`config.mk`:
```
export PLATFORM = ihp-sg13g2
export DESIGN_NAME = mem_arbiter
export DESIGN_NICKNAME = d
export VERILOG_FILES = /design/src/rtl/mem_pkg.sv /design/src/rtl/mem_arbiter_starve_counter.sv /design/src/rtl/mem_arbiter.sv
export SDC_FILE = /design/constraint.sdc
export NUM_CORES = 1
export LEC_CHECK = 0
export ABC_AREA = 1
export BUFFER_PORTS_ARGS = -buffer_cell sg13g2_buf_2
export CAP_MARGIN = 5
export CELL_PAD_IN_SITES_DETAIL_PLACEMENT = 1
export CELL_PAD_IN_SITES_GLOBAL_PLACEMENT = 2
export CORE_MARGIN = 20
export CORE_UTILIZATION = 25
export DETAILED_ROUTE_END_ITERATION = 6
export GPL_ROUTABILITY_DRIVEN = 0
export PLACE_DENSITY = 0.76
export SLEW_MARGIN = 40
export SYNTH_ARGS = -nofsm -noshare
export SYNTH_HDL_FRONTEND = slang
export SYNTH_SLANG_ARGS = --single-unit
export TNS_END_PERCENT = 1
```
`constraint.sdc`:
```
create_clock -name clk_i -period 0.95 [get_ports clk_i]
set_input_delay 0.0475 -clock clk_i [delete_from_list [all_inputs] [get_ports clk_i]]
set_output_delay 0.0475 -clock clk_i [all_outputs]
set_load 0.01 [all_outputs]
```
`src/rtl/mem_pkg.sv`:
```
// rtl/mem_pkg.sv - shared types and default widths for the memory arbiter
package mem_pkg;

   localparam int MEM_ADDR_WIDTH   = 32;
   localparam int MEM_DATA_WIDTH   = 32;
   localparam int MEM_STARVE_LIMIT = 4;

   typedef enum logic [2:0] {
      IDLE   = 3'd0,
      I_REQ  = 3'd1,
      I_RESP = 3'd2,
      D_REQ  = 3'd3,
      D_RESP = 3'd4
   } arb_state_e;

endpackage

```
`src/rtl/mem_arbiter_starve_counter.sv`:
```
// rtl/mem_arbiter_starve_counter.sv - saturating count of data grants taken while a fetch waits
module starve_counter #(
   parameter int STARVE_LIMIT = 4
) (
   input  logic clk_i,
   input  logic rst_i,
   input  logic inc_i,
   input  logic clr_i,
   output logic at_limit_o
);

   localparam int CW = (STARVE_LIMIT < 1) ? 1 : $clog2(STARVE_LIMIT + 1);

   logic [CW-1:0] cnt_q;
   logic [CW-1:0] cnt_d;

   assign at_limit_o = (cnt_q == CW'(STARVE_LIMIT));

   // Clear wins over increment; the count never runs past the limit.
   always_comb begin
      cnt_d = cnt_q;
      if (clr_i) begin
         cnt_d = '0;
      end else if (inc_i && !at_limit_o) begin
         cnt_d = cnt_q + CW'(1);
      end
   end

   always_ff @(posedge clk_i) begin
      if (rst_i) begin
         cnt_q <= '0;
      end else begin
         cnt_q <= cnt_d;
      end
   end

endmodule

```
`src/rtl/mem_arbiter.sv`:
```
// rtl/mem_arbiter.sv - shares one memory port between instruction fetch and load/store
module mem_arbiter
   import mem_pkg::*;
#(
   parameter int ADDR_WIDTH   = MEM_ADDR_WIDTH,
   parameter int DATA_WIDTH   = MEM_DATA_WIDTH,
   parameter int STARVE_LIMIT = MEM_STARVE_LIMIT
) (
   input  logic                  clk_i,
   input  logic                  rst_i,
   input  logic                  imem_req_i,
   input  logic [ADDR_WIDTH-1:0] imem_addr_i,
   input  logic                  imem_flush_i,
   output logic [DATA_WIDTH-1:0] imem_rdata_o,
   output logic                  imem_ready_o,
   input  logic                  dmem_req_i,
   input  logic                  dmem_we_i,
   input  logic [ADDR_WIDTH-1:0] dmem_addr_i,
   input  logic [DATA_WIDTH-1:0] dmem_wdata_i,
   output logic [DATA_WIDTH-1:0] dmem_rdata_o,
   output logic                  dmem_ready_o,
   output logic                  mem_req_o,
   output logic                  mem_we_o,
   output logic [ADDR_WIDTH-1:0] mem_addr_o,
   output logic [DATA_WIDTH-1:0] mem_wdata_o,
   input  logic                  mem_gnt_i,
   input  logic                  mem_rvalid_i,
   input  logic [DATA_WIDTH-1:0] mem_rdata_i,
   output logic                  stall_if_o,
   output logic                  stall_mem_o,
   output logic                  busy_o
);

   arb_state_e            state_q;
   logic                  mem_req_q;
   logic                  mem_we_q;
   logic [ADDR_WIDTH-1:0] mem_addr_q;
   logic [DATA_WIDTH-1:0] mem_wdata_q;
   logic                  busy_q;
   logic                  drop_q;
   logic [DATA_WIDTH-1:0] imem_hold_q;
   logic [DATA_WIDTH-1:0] imem_hold_d;
   logic [DATA_WIDTH-1:0] dmem_hold_q;
   logic [DATA_WIDTH-1:0] dmem_hold_d;

   logic at_limit;
   logic pick_data;
   logic pick_fetch;
   logic cnt_inc;
   logic cnt_clr;
   logic imem_resp;
   logic dmem_resp;

   // Data wins unless fetch has already been passed over STARVE_LIMIT times.
   assign pick_data  = dmem_req_i && (!imem_req_i || !at_limit);
   assign pick_fetch = !pick_data && imem_req_i;
   assign cnt_inc    = (state_q == IDLE) && pick_data && imem_req_i;
   assign cnt_clr    = (state_q == IDLE) && (pick_fetch || !imem_req_i);

   starve_counter #(
      .STARVE_LIMIT (STARVE_LIMIT)
   ) u_starve_counter (
      .clk_i      (clk_i),
      .rst_i      (rst_i),
      .inc_i      (cnt_inc),
      .clr_i      (cnt_clr),
      .at_limit_o (at_limit)
   );

   assign imem_resp = (state_q == I_RESP) && mem_rvalid_i && !rst_i;
   assign dmem_resp = (state_q == D_RESP) && mem_rvalid_i && !rst_i;

   // A redirect arriving together with the response still discards it.
   assign imem_ready_o = imem_resp && !drop_q && !imem_flush_i;
   assign dmem_ready_o = dmem_resp;

   assign imem_rdata_o = imem_resp ? mem_rdata_i : imem_hold_q;
   assign dmem_rdata_o = dmem_resp ? mem_rdata_i : dmem_hold_q;

   assign imem_hold_d = imem_ready_o ? mem_rdata_i : imem_hold_q;
   assign dmem_hold_d = dmem_ready_o ? mem_rdata_i : dmem_hold_q;

   assign mem_req_o   = mem_req_q;
   assign mem_we_o    = mem_we_q;
   assign mem_addr_o  = mem_addr_q;
   assign mem_wdata_o = mem_wdata_q;
   assign busy_o      = busy_q;

   assign stall_if_o  = imem_req_i && !imem_ready_o;
   assign stall_mem_o = dmem_req_i && !dmem_ready_o;

   always_ff @(posedge clk_i) begin
      if (rst_i) begin
         imem_hold_q <= '0;
         dmem_hold_q <= '0;
      end else begin
         imem_hold_q <= imem_hold_d;
         dmem_hold_q <= dmem_hold_d;
      end
   end

   always_ff @(posedge clk_i) begin
      if (rst_i) begin
         state_q     <= IDLE;
         mem_req_q   <= 1'b0;
         mem_we_q    <= 1'b0;
         mem_addr_q  <= '0;
         mem_wdata_q <= '0;
         busy_q      <= 1'b0;
         drop_q      <= 1'b0;
      end else begin
         case (state_q)
            IDLE: begin
               if (pick_data) begin
                  state_q     <= D_REQ;
                  mem_req_q   <= 1'b1;
                  mem_we_q    <= dmem_we_i;
                  mem_addr_q  <= dmem_addr_i;
                  mem_wdata_q <= dmem_wdata_i;
                  busy_q      <= 1'b1;
               end else if (pick_fetch) begin
                  state_q    <= I_REQ;
                  mem_req_q  <= 1'b1;
                  mem_we_q   <= 1'b0;
                  mem_addr_q <= imem_addr_i;
                  busy_q     <= 1'b1;
               end
            end
            I_REQ: begin
               if (mem_gnt_i) begin
                  state_q   <= I_RESP;
                  mem_req_q <= 1'b0;
                  drop_q    <= imem_flush_i;
               end else if (imem_flush_i) begin
                  // Not yet accepted, so the fetch can be withdrawn outright.
                  state_q   <= IDLE;
                  mem_req_q <= 1'b0;
                  busy_q    <= 1'b0;
               end
            end
            I_RESP: begin
               if (mem_rvalid_i) begin
                  state_q <= IDLE;
                  busy_q  <= 1'b0;
                  drop_q  <= 1'b0;
               end else if (imem_flush_i) begin
                  drop_q <= 1'b1;
               end
            end
            D_REQ: begin
               if (mem_gnt_i) begin
                  state_q   <= D_RESP;
                  mem_req_q <= 1'b0;
               end
            end
            D_RESP: begin
               if (mem_rvalid_i) begin
                  state_q <= IDLE;
                  busy_q  <= 1'b0;
               end
            end
            default: begin
               state_q   <= IDLE;
               mem_req_q <= 1'b0;
               busy_q    <= 1'b0;
               drop_q    <= 1'b0;
            end
         endcase
      end
   end

endmodule

```
`ihp-sg13g2_excerpts/config.mk`:
```
# Excerpt of ihp-sg13g2/config.mk
# A value set with ?= is a default, which the design's own settings replace.
export DONT_USE_CELLS += \
sg13g2_lgcp_1 \
sg13g2_sighold \
sg13g2_slgcp_1 \
sg13g2_dfrbp_2
export MIN_ROUTING_LAYER    ?= Metal2
export MAX_ROUTING_LAYER    ?= Metal5
```
`ihp-sg13g2_excerpts/tech.lef`:
```
# Excerpt of ihp-sg13g2/lef/sg13g2_tech.lef
LAYER Metal2
  TYPE ROUTING ;
  DIRECTION VERTICAL ;
  PITCH 0.48 ;
  WIDTH 0.20 ;
END Metal2
LAYER Metal3
  TYPE ROUTING ;
  DIRECTION HORIZONTAL ;
  PITCH 0.42 ;
  WIDTH 0.20 ;
END Metal3
LAYER Metal4
  TYPE ROUTING ;
  DIRECTION VERTICAL ;
  PITCH 0.48 ;
  WIDTH 0.20 ;
END Metal4
LAYER Metal5
  TYPE ROUTING ;
  DIRECTION HORIZONTAL ;
  PITCH 0.42 ;
  WIDTH 0.20 ;
END Metal5
# Excerpt of ihp-sg13g2/lef/sg13g2_stdcell.lef
SITE CoreSite
  CLASS CORE ;
  SIZE 0.48 BY 3.78 ;
END CoreSite
```
`ihp-sg13g2_excerpts/setRC.tcl`:
```
# Excerpt of ihp-sg13g2/setRC.tcl
# Resistance in kohm and capacitance in pF, per um of wire. Final timing uses extracted values instead.
set_layer_rc -layer Metal2 -resistance 2.53519E-03 -capacitance 1.69121E-04
set_layer_rc -layer Metal3 -resistance 1.54329E-03 -capacitance 1.82832E-04
set_layer_rc -layer Metal4 -resistance 6.31424E-04 -capacitance 1.66454E-04
set_layer_rc -layer Metal5 -resistance 6.84051E-04 -capacitance 8.57431E-05
set_wire_rc -signal -resistance 2.07259E-03 -capacitance 1.73072E-04
set_wire_rc -clock -resistance 2.48603E-03 -capacitance 1.44812E-04
```
`ihp-sg13g2_excerpts/cells.lib`:
```
/* Excerpt of the cell library that the flow read, with its values unchanged. It holds, for a
   selection of cell families, the type with the most total area after synthesis. Some cells of the
   worst setup path after synthesis are included. Some of that path's arcs have their delay table,
   in full. Further tables are examples, with their first few index points only. Everything else is
   left out. */
/* ihp-sg13g2/lib/sg13g2_stdcell_typ_1p20V_25C.lib */
library (sg13g2_stdcell_typ_1p20V_25C) {
  delay_model : table_lookup;
  capacitive_load_unit (1,pf);
  leakage_power_unit : "1pW";
  time_unit : "1ns";
  voltage_unit : "1V";
  nom_temperature : 25;
  nom_voltage : 1.2;
  operating_conditions (sg13g2_stdcell_typ_1p20V_25C) {
    process : 1;
    temperature : 25;
    voltage : 1.2;
  }
  power_lut_template (POWER_7x7ds1) {
    variable_1 : input_transition_time;
    variable_2 : total_output_net_capacitance;
  }
  lu_table_template (TIMING_DELAY_7x7ds1) {
    variable_1 : input_net_transition;
    variable_2 : total_output_net_capacitance;
  }
  power_lut_template (passive_POWER_7x1ds1) {
    variable_1 : input_transition_time;
  }
  cell (sg13g2_a21oi_1) {
    area : 9.072;
    cell_leakage_power : 114.477;
    pin (Y) {
      direction : "output";
      function : "!((A1*A2)+B1)";
      internal_power () {
        related_pin : "B1";
        rise_power (POWER_7x7ds1) {
          index_1 ("0.0186, 0.0966");
          index_2 ("0.001, 0.0234");
          values ( \
            "0.00220478, 0.00264468", \
            "0.00214634, 0.00240001" \
          );
        }
      }
    }
    pin (A1) {
      direction : "input";
      capacitance : 0.00301392;
    }
    pin (A2) {
      direction : "input";
      capacitance : 0.00304949;
    }
    pin (B1) {
      direction : "input";
      capacitance : 0.00287829;
    }
  }
  cell (sg13g2_buf_8) {
    area : 23.5872;
    pin (X) {
      direction : "output";
      function : "A";
      timing () {
        related_pin : "A";
        timing_sense : positive_unate;
        timing_type : combinational;
        cell_fall (TIMING_DELAY_7x7ds1) {
          index_1 ("0.0186, 0.0966, 0.174, 0.3294, 0.6408, 1.263, 2.5074");
          index_2 ("0.001, 0.1872, 0.312, 0.5184, 0.864, 1.44, 2.4");
          values ( \
            "0.0630408, 0.128584, 0.164302, 0.222447, 0.319423, 0.480942, 0.749679", \
            "0.100198, 0.166951, 0.202729, 0.260967, 0.357986, 0.519298, 0.787991", \
            "0.124937, 0.193854, 0.229647, 0.287936, 0.384826, 0.546217, 0.814808", \
            "0.160674, 0.234479, 0.270332, 0.328381, 0.425315, 0.58644, 0.855168", \
            "0.209615, 0.292884, 0.329405, 0.386781, 0.483137, 0.643491, 0.912004", \
            "0.270826, 0.368124, 0.405768, 0.465241, 0.5607, 0.720198, 0.98756", \
            "0.347584, 0.465706, 0.509064, 0.569767, 0.666411, 0.82741, 1.09411" \
          );
        }
      }
    }
    pin (A) {
      direction : "input";
      capacitance : 0.00856578;
    }
  }
  cell (sg13g2_dfrbpq_1) {
    area : 48.9888;
    cell_leakage_power : 510.516;
    pin (Q) {
      direction : "output";
      function : "IQ";
    }
    pin (CLK) {
      direction : "input";
      capacitance : 0.00276968;
      internal_power () {
        rise_power (passive_POWER_7x1ds1) {
          index_1 ("0.0186, 0.0966");
          values ( \
            "0.0110468, 0.0106605" \
          );
        }
      }
    }
    pin (D) {
      direction : "input";
      capacitance : 0.00141962;
    }
    pin (RESET_B) {
      direction : "input";
      capacitance : 0.00508666;
    }
    ff (IQ,IQN) {
      clear : "RESET_B'";
      clocked_on : "CLK";
      next_state : "D";
    }
  }
  cell (sg13g2_nand2_2) {
    area : 10.8864;
    pin (Y) {
      direction : "output";
      function : "!(A*B)";
      timing () {
        related_pin : "A";
        timing_sense : negative_unate;
        timing_type : combinational;
        cell_fall (TIMING_DELAY_7x7ds1) {
          index_1 ("0.0186, 0.0966, 0.174, 0.3294, 0.6408, 1.263, 2.5074");
          index_2 ("0.001, 0.0468, 0.078, 0.1296, 0.216, 0.36, 0.6");
          values ( \
            "0.027759, 0.128487, 0.194985, 0.3049, 0.488909, 0.795165, 1.30555", \
            "0.0486642, 0.169885, 0.237191, 0.347275, 0.531201, 0.837848, 1.34838", \
            "0.0604594, 0.205843, 0.277278, 0.388975, 0.572965, 0.879277, 1.39052", \
            "0.0763355, 0.262417, 0.345925, 0.467489, 0.655471, 0.962134, 1.4726", \
            "0.099341, 0.346731, 0.452737, 0.598365, 0.809961, 1.12933, 1.64114", \
            "0.131764, 0.467953, 0.607116, 0.796369, 1.05556, 1.42464, 1.97195", \
            "0.178595, 0.631576, 0.82412, 1.07624, 1.41814, 1.88283, 2.53313" \
          );
        }
      }
    }
    pin (A) {
      direction : "input";
      capacitance : 0.00559162;
    }
    pin (B) {
      direction : "input";
      capacitance : 0.00571313;
    }
  }
  cell (sg13g2_nor2b_1) {
    area : 9.072;
    cell_leakage_power : 130.258;
    pin (Y) {
      direction : "output";
      function : "!(A+!B_N)";
    }
    pin (A) {
      direction : "input";
      capacitance : 0.00292348;
    }
    pin (B_N) {
      direction : "input";
      capacitance : 0.00226593;
    }
  }
  cell (sg13g2_o21ai_1) {
    area : 9.072;
    cell_leakage_power : 126.64;
    pin (Y) {
      direction : "output";
      function : "!((A1+A2)*B1)";
      timing () {
        related_pin : "A2";
        timing_sense : negative_unate;
        timing_type : combinational;
        cell_rise (TIMING_DELAY_7x7ds1) {
          index_1 ("0.0186, 0.0966, 0.174, 0.3294, 0.6408, 1.263, 2.5074");
          index_2 ("0.001, 0.0234, 0.039, 0.0648, 0.108, 0.18, 0.3");
          values ( \
            "0.0584838, 0.216364, 0.323736, 0.501108, 0.797254, 1.29094, 2.11355", \
            "0.0878974, 0.251992, 0.359716, 0.537206, 0.834034, 1.32767, 2.1505", \
            "0.108542, 0.286795, 0.394957, 0.572486, 0.869307, 1.3633, 2.186", \
            "0.138326, 0.351492, 0.466028, 0.646014, 0.942668, 1.43697, 2.25916", \
            "0.182284, 0.454787, 0.590403, 0.787454, 1.09313, 1.58775, 2.4096", \
            "0.246029, 0.602823, 0.773941, 1.01491, 1.36082, 1.8818, 2.7062", \
            "0.341258, 0.812032, 1.03885, 1.34698, 1.78162, 2.39048, 3.28783" \
          );
        }
      }
    }
    pin (A1) {
      direction : "input";
      capacitance : 0.00337155;
    }
    pin (A2) {
      direction : "input";
      capacitance : 0.0033406;
    }
    pin (B1) {
      direction : "input";
      capacitance : 0.00320963;
    }
  }
}
```
; ---- Word-level counts from Yosys, hierarchy flattened
; Index checks and enable logic that the tools add are counted.
[op_classes]
add_sub_neg = 1
n_eq_ne = 13
n_mux = 26
bitwise = 3
reduce_logical = 35
[ops]
columns = cell, count
row1 = $mux 32, 4
row2 = $mux 3, 6
row3 = $logic_and 1x1->1, 14
row4 = $mux 1, 12
row5 = $pmux 3 s4, 1
row6 = $ne 3x3->1 const B, 3
row7 = $logic_not 1->1, 8
row8 = $ne 2x2->1 const B, 4
row9 = $pmux 1 s4, 2
row10 = $reduce_and 4->1, 2
row11 = $eq 3x2->1 const B, 2
row12 = $eq 3x3->1 const B, 2
row13 = $reduce_and 5->1, 1
row14 = $reduce_and 2->1, 2
row15 = $reduce_or 2->1, 2
row16 = $add 3x1->3 const B, 1
row17 = $eq 3x1->1 const B, 1
row18 = $logic_not 3->1, 1
row19 = $not 1->1, 3
row20 = $pmux 1 s3, 1
row21 = $reduce_and 3->1, 1
row22 = $reduce_or 3->1, 1
row23 = $logic_or 1x1->1, 2
row24 = $ne 2x1->1 const B, 1
row25 = $reduce_bool 2->1, 1
[totals]
regBits = 138
in_bits = 136
out_inout_bits = 135
wordCells = 88

; ---- Longest topological paths before layout
[logic_depth]
ltp_word = 9
mapped_depth = 10
mapped_depth_nobuf = 9

; ---- Modules after synthesis
; A second synthesis with hierarchy kept.
[unflattened]
hier_cells = 799
area_unflattened_um2 = 12189.1
[by_module_without_submodules]
columns = mod, n_inst, cells_per_inst, area_each_um2, seq_area_each_um2
row1 = mem_arbiter, 1, 780, 11913.3, 6613.5
row2 = starve_counter, 1, 19, 275.8, 147.0

; ---- Least setup slack after synthesis
; No wires, ideal clock.
[synth_timing]
path_type = register to register
startpoint = register state_q[2]
endpoint = register imem_hold_q[0]
setup_time_ns = 0.122
t_arrival_ns = 0.805
required_ns = 0.828
slack_ns = 0.023
stages_incl_launch_ff = 10
n_path_buf = 3
period_less_slack_ns = 0.927
path_cell_list = dfrbpq_1 > buf_4 > inv_2 > nand3_1 > nor2b_2 > nand2_2 > buf_4 > buf_8 > o21ai_1 > a21oi_1
[synth_via]
elab_chain_len = 5
[synth_lines]
columns = item, line_no
row1 = from (decl), mem_arbiter.sv:34  ; arb_state_e state_q;
row2 = from (signal assigned), mem_arbiter.sv:104  ; state_q <= IDLE;
row3 = from (signal assigned), mem_arbiter.sv:115  ; state_q <= D_REQ;
row4 = from (signal assigned), mem_arbiter.sv:122  ; state_q <= I_REQ;
row5 = $eq 3x2->1, mem_arbiter.sv:70  ; assign imem_resp = (state_q == I_RESP) && mem_rvalid_i && !rst_i;
row6 = $logic_and 1x1->1 (2 in series), mem_arbiter.sv:70
row7 = $logic_and 1x1->1 (2 in series), mem_arbiter.sv:74  ; assign imem_ready_o = imem_resp && !drop_q && !imem_flush_i;
row8 = to (signal assigned), mem_arbiter.sv:97  ; imem_hold_q <= imem_hold_d;
row9 = to (decl), mem_arbiter.sv:41  ; logic [DATA_WIDTH-1:0] imem_hold_q;
; Every way passes these cells.
; A chain may end at the register's enable or synchronous reset.

; ---- Worst setup path after layout
[layout_timing]
startpoint = register state_q[0]
endpoint = output port dmem_rdata_o[15]
[layout_via]
elab_chain_len = 4
[layout_lines]
columns = item, line_no
row1 = $eq 3x3->1, mem_arbiter.sv:71  ; assign dmem_resp = (state_q == D_RESP) && mem_rvalid_i && !rst_i;
row2 = $logic_and 1x1->1 (2 in series), mem_arbiter.sv:71
row3 = $mux 32, -
row4 = to (decl), mem_arbiter.sv:20  ; output logic [DATA_WIDTH-1:0] dmem_rdata_o,
; Every way passes these cells.

; ---- Use of the excerpt's cells after synthesis
[synth_cell_usage]
columns = lib_cell, count, area_um2
row1 = dfrbpq_1, 138, 6760.5
row2 = a21oi_1, 134, 1215.6
row3 = nor2b_1, 132, 1197.5
row4 = o21ai_1, 96, 870.9
row5 = buf_8, 4, 94.3
row6 = nand2_2, 4, 43.5
row7 = types not in the excerpt (18), 364, 2663.5
row8 = all cells, 872, 12845.9

; ---- Slew, load and delay along the worst setup path after synthesis
; No wires, ideal clock.
[synth_launch]
path_type = register to register
launch_clk_at_ns = 0.0000
[synth_arcs]
columns = lib_cell, pins, edges, input_slew_ns, load_pF, arc_delay_ns, t_out_ns
row1 = dfrbpq_1, CLK -> Q, rise -> fall, 0.0000, 0.0036, 0.1515, 0.1515
row2 = buf_4, A -> X, fall -> fall, 0.0218, 0.0258, 0.0812, 0.2327
row3 = inv_2, A -> Y, fall -> rise, 0.0345, 0.0091, 0.0338, 0.2665
row4 = nand3_1, B -> Y, rise -> fall, 0.0287, 0.0084, 0.1015, 0.3680
row5 = nor2b_2, A -> Y, fall -> rise, 0.0968, 0.0095, 0.0795, 0.4475
row6 = nand2_2, A -> Y, rise -> fall, 0.0703, 0.0061, 0.0544, 0.5019
row7 = buf_4, A -> X, fall -> fall, 0.0401, 0.0432, 0.1022, 0.6040
row8 = buf_8, A -> X, fall -> fall, 0.0476, 0.0315, 0.0877, 0.6917
row9 = o21ai_1, A2 -> Y, fall -> rise, 0.0282, 0.0030, 0.0759, 0.7676
row10 = a21oi_1, B1 -> Y, rise -> fall, 0.0674, 0.0014, 0.0372, 0.8048
[synth_capture]
t_arrival_ns = 0.8048
required_ns = 0.8276
slack_ns = 0.0228

==> impl_metrics.yaml <==
finish:
  drive_gt1_frac: 0.336
  utilization: 0.442
  seqCellArea_mm2: 0.00677
  num_antenna_cells: 0
  layout_common_cells: "296 x buf_2, 149 x inv_1, 138 x tiehi, 135 x dfrbpq_1, 131 x dlygate4sd3_1"
  multiInputGateArea_mm2: 0.00505
  nets: 1701
  areaGrowthSynthToFinish_pct: 73.4
  fin_area_mm2: 0.0223
  fill_cells: 3532
  layout_commonest_cell: "buf_2"
  fin_cells: 1573
placement:
  placed_area_mm2: 0.0175
  dp_hpwl_um: 30300
  dp_cells: 1364
  port_buffers: 270
job:
  drv_cap: 0
floorplanning:
  dieArea_mm2: 0.0711
  floorplan.initialDensity: 0.255
  ios: 271
  nWellTaps: 0
  num_rows: 59
  core_area_mm2: 0.0504
  chipWidth_um: 267
  die-height_um: 267
global_route:
  grt_pass1_vias: 8346
  metal3_usage: 0.114
  overflow: 0
  busiest_layer: "Metal2"
  grt_max_degree: 17
  grt_pass1_wl_um: 61900
  metal4_usage: 0.0000602
  grt_usage: 0.0762
  antenna_found_initial: 0
  grtUsagemetal2: 0.199
synthesis:
  syn_area_mm2: 0.0128
  syn-instance-count: 872
  seq_area_frac_synth: 0.526
  synth.avg_cell_area_um2: 14.7
  yosysWarnings: 1
  yosys_register_bits: 138
  synth.distinct_cells: 24
worst_setup_path:
  start_kind: "flip-flop"
  crit_buf_inv: 6
  critPathTopFamily: "buffers and inverters"
  path_max_fanout: 7
  crit_required_ns: 0.90
  max_stage_delay_ns: 0.20
  crit_slowest_cell: "dfrbpq_2"
  endpoint_kind: "output port"
  crit_type: "flip-flop to output port"
  crit_arrival_ns: 1.32
  cp_cell_sequence: "nor2_2 -> nand2_2 -> inv_2 -> nand2_2 -> buf_8 -> buf_8 -> buf_1 -> a21oi_1 -> inv_1 -> buf_2"
timing:
  tns_ns: -38.11
  fmax_ghz: 0.731
  drv_fanout: 1
  rsz0062_at_grt: "yes"
  slew-limit-headroom: 0.901
  finalSetupViolCount: 180
  fin_crit_ns: 1.37
  finClkSkew_ns: 0.00721
  drv_slew: 0
  tightest_slew_ns: 0.247
  finalCritPeriodShare: 1.44
  finalHoldViolations: 0
  finalWorstSetupSlack_ns: -0.418
drt:
  viasPerCell: 4.75
  wirelength_um: 41600
  firstDrtPassIters: 4
  wl_per_cell_um: 26.5
  drtAntennaViolNets: 0
  drt-initial-drc-count: 247
  vias: 7479
  drc: 0
min_path:
  hp-class: "input pin to flip-flop"
clock_network:
  htree_levels: 5
  clockBufferDepth: 3
  cts_buffers: 49
  cts_tree: "built"
  cts_root_buffer: "buf_8"
  clkTransAtPathRegs_ns: 0.03
  cts_num_sinks: 138
  clk_latency_ns: 0.37
power:
  p_per_area_mw_per_mm2: 1080
  irDropWorstVdd_mv: 21.0
  leakagePower_nw: 1810
run_status:
  status: "finished, violations left"
  violations: "fanout limit, setup timing"
==> cell families after synthesis <==
| family | share of synthesized area |
|---|---|
| compound gates | 0.164 |
| buf+inv | 0.112 |
| other cells | 0.000565 |
| xor+xnor | 0.00226 |
| simple gates | 0.195 |
| flops | 0.526 |
==> sequential cells by signal, indices dropped and copies added (netlist names) <==
register and cells:
busy_o 1, dmem_hold_q 32, drop_q 1, imem_hold_q 32
mem_addr_o 32, mem_req_o 1, mem_wdata_o 32, mem_we_o 1
state_q 3, u_starve_counter.cnt_q 3
==> worst min-delay path: cells and delay by family <==
family | cells | cell delay (ns)
buffers and inverters | 3 | 0.18
AND/OR/NAND/NOR | 1 | 0.08
AO/OA/AOI/OAI | 1 | 0.05
==> synthesized netlist by cell type <==
library cell  count  area (um2)
nor2_2            3        32.7
o21ai_1          96         871
buf_8             4        94.3
buf_1            15         109
a22oi_1           2        21.7
inv_2             2        14.5
xnor2_1           1        14.5
nor3_1           34         308
xor2_1            1        14.5
dfrbpq_1        138        6760
nand3b_1          1        12.7
buf_2            24         218
nor2_1           53         385
a21oi_1         134        1220
nor2b_2           1        12.7
tiehi             1        7.26
buf_4            15         218
nand2_2           4        43.5
nand2b_1          3        27.2
nor3_2            1        16.3
nor2b_1         132        1200
nand3_1           6        54.4
nand2_1          57         414
inv_1           144         784
==> power breakdown <==
| part | switching, mW | total [mW] | internal [mW] |
|---|---|---|---|
| clock network | 2.29 | 7.31 | 5.02 |
| registers | 0.395 | 10.0 | 9.61 |
| logic | 3.20 | 6.65 | 3.44 |
| total | 5.89 | 24.0 | 18.1 |
==> area by class of cell <==
cell class                 count  share of cell area
clock buffer                  49              0.0675
tie                          138              0.0450
inverter                     146              0.0362
timing repair buffer         563               0.319
multi-input combinational    529               0.226
clock inverter                10             0.00244
sequential                   138               0.304
==> worst paths after layout <==
kind | cells past startpoint | to | slack [ns] | start
min reg2reg | 2 | busy_o$_SDFFE_PP0P_ | 0.29 | busy_o$_SDFFE_PP0P_
max reg2reg | 16 | state_q[1]$_SDFFE_PP0P_ | -0.37 | state_q[0]$_SDFFE_PP0P_
max | 10 | dmem_rdata_o[15] | -0.42 | state_q[0]$_SDFFE_PP0P_
min | 5 | state_q[0]$_SDFFE_PP0P_ | 0.02 | mem_gnt_i
==> through the flow <==
step           setup slack, ns  hold slack [ns]  total power [mW]
6_report                -0.418           0.0213              24.0
5_1_grt                 -0.569           0.0390              25.2
3_5_place_dp            -0.286            0.216              15.7
3_3_place_gp            -0.206            0.211              15.5
4_1_cts                 -0.453           0.0124              23.9
2_1_floorplan           0.0228            0.146              12.8
==> routing by layer <==
layer / share of wire / wire length [um] / up-vias
Metal1: - / - / 4114
Metal2: 0.59 / 24500 / 3323
Metal3: 0.41 / 17000 / 42
Metal4: 0.0046 / 191 / 0
Metal5: 0 / 0 / -
==> what timing repair did <==
action / in CTS / in global routing
gates resized for setup: 89 / 69
pin swaps: 5 / 9
endpoints found under the hold margin: 130 / 0
endpoints found under the setup margin: 200 / 206
setup buffers: 16 / 4
gates cloned: 0 / 0
hold buffers: 131 / 0
Power figures use the tool's default switching activity.
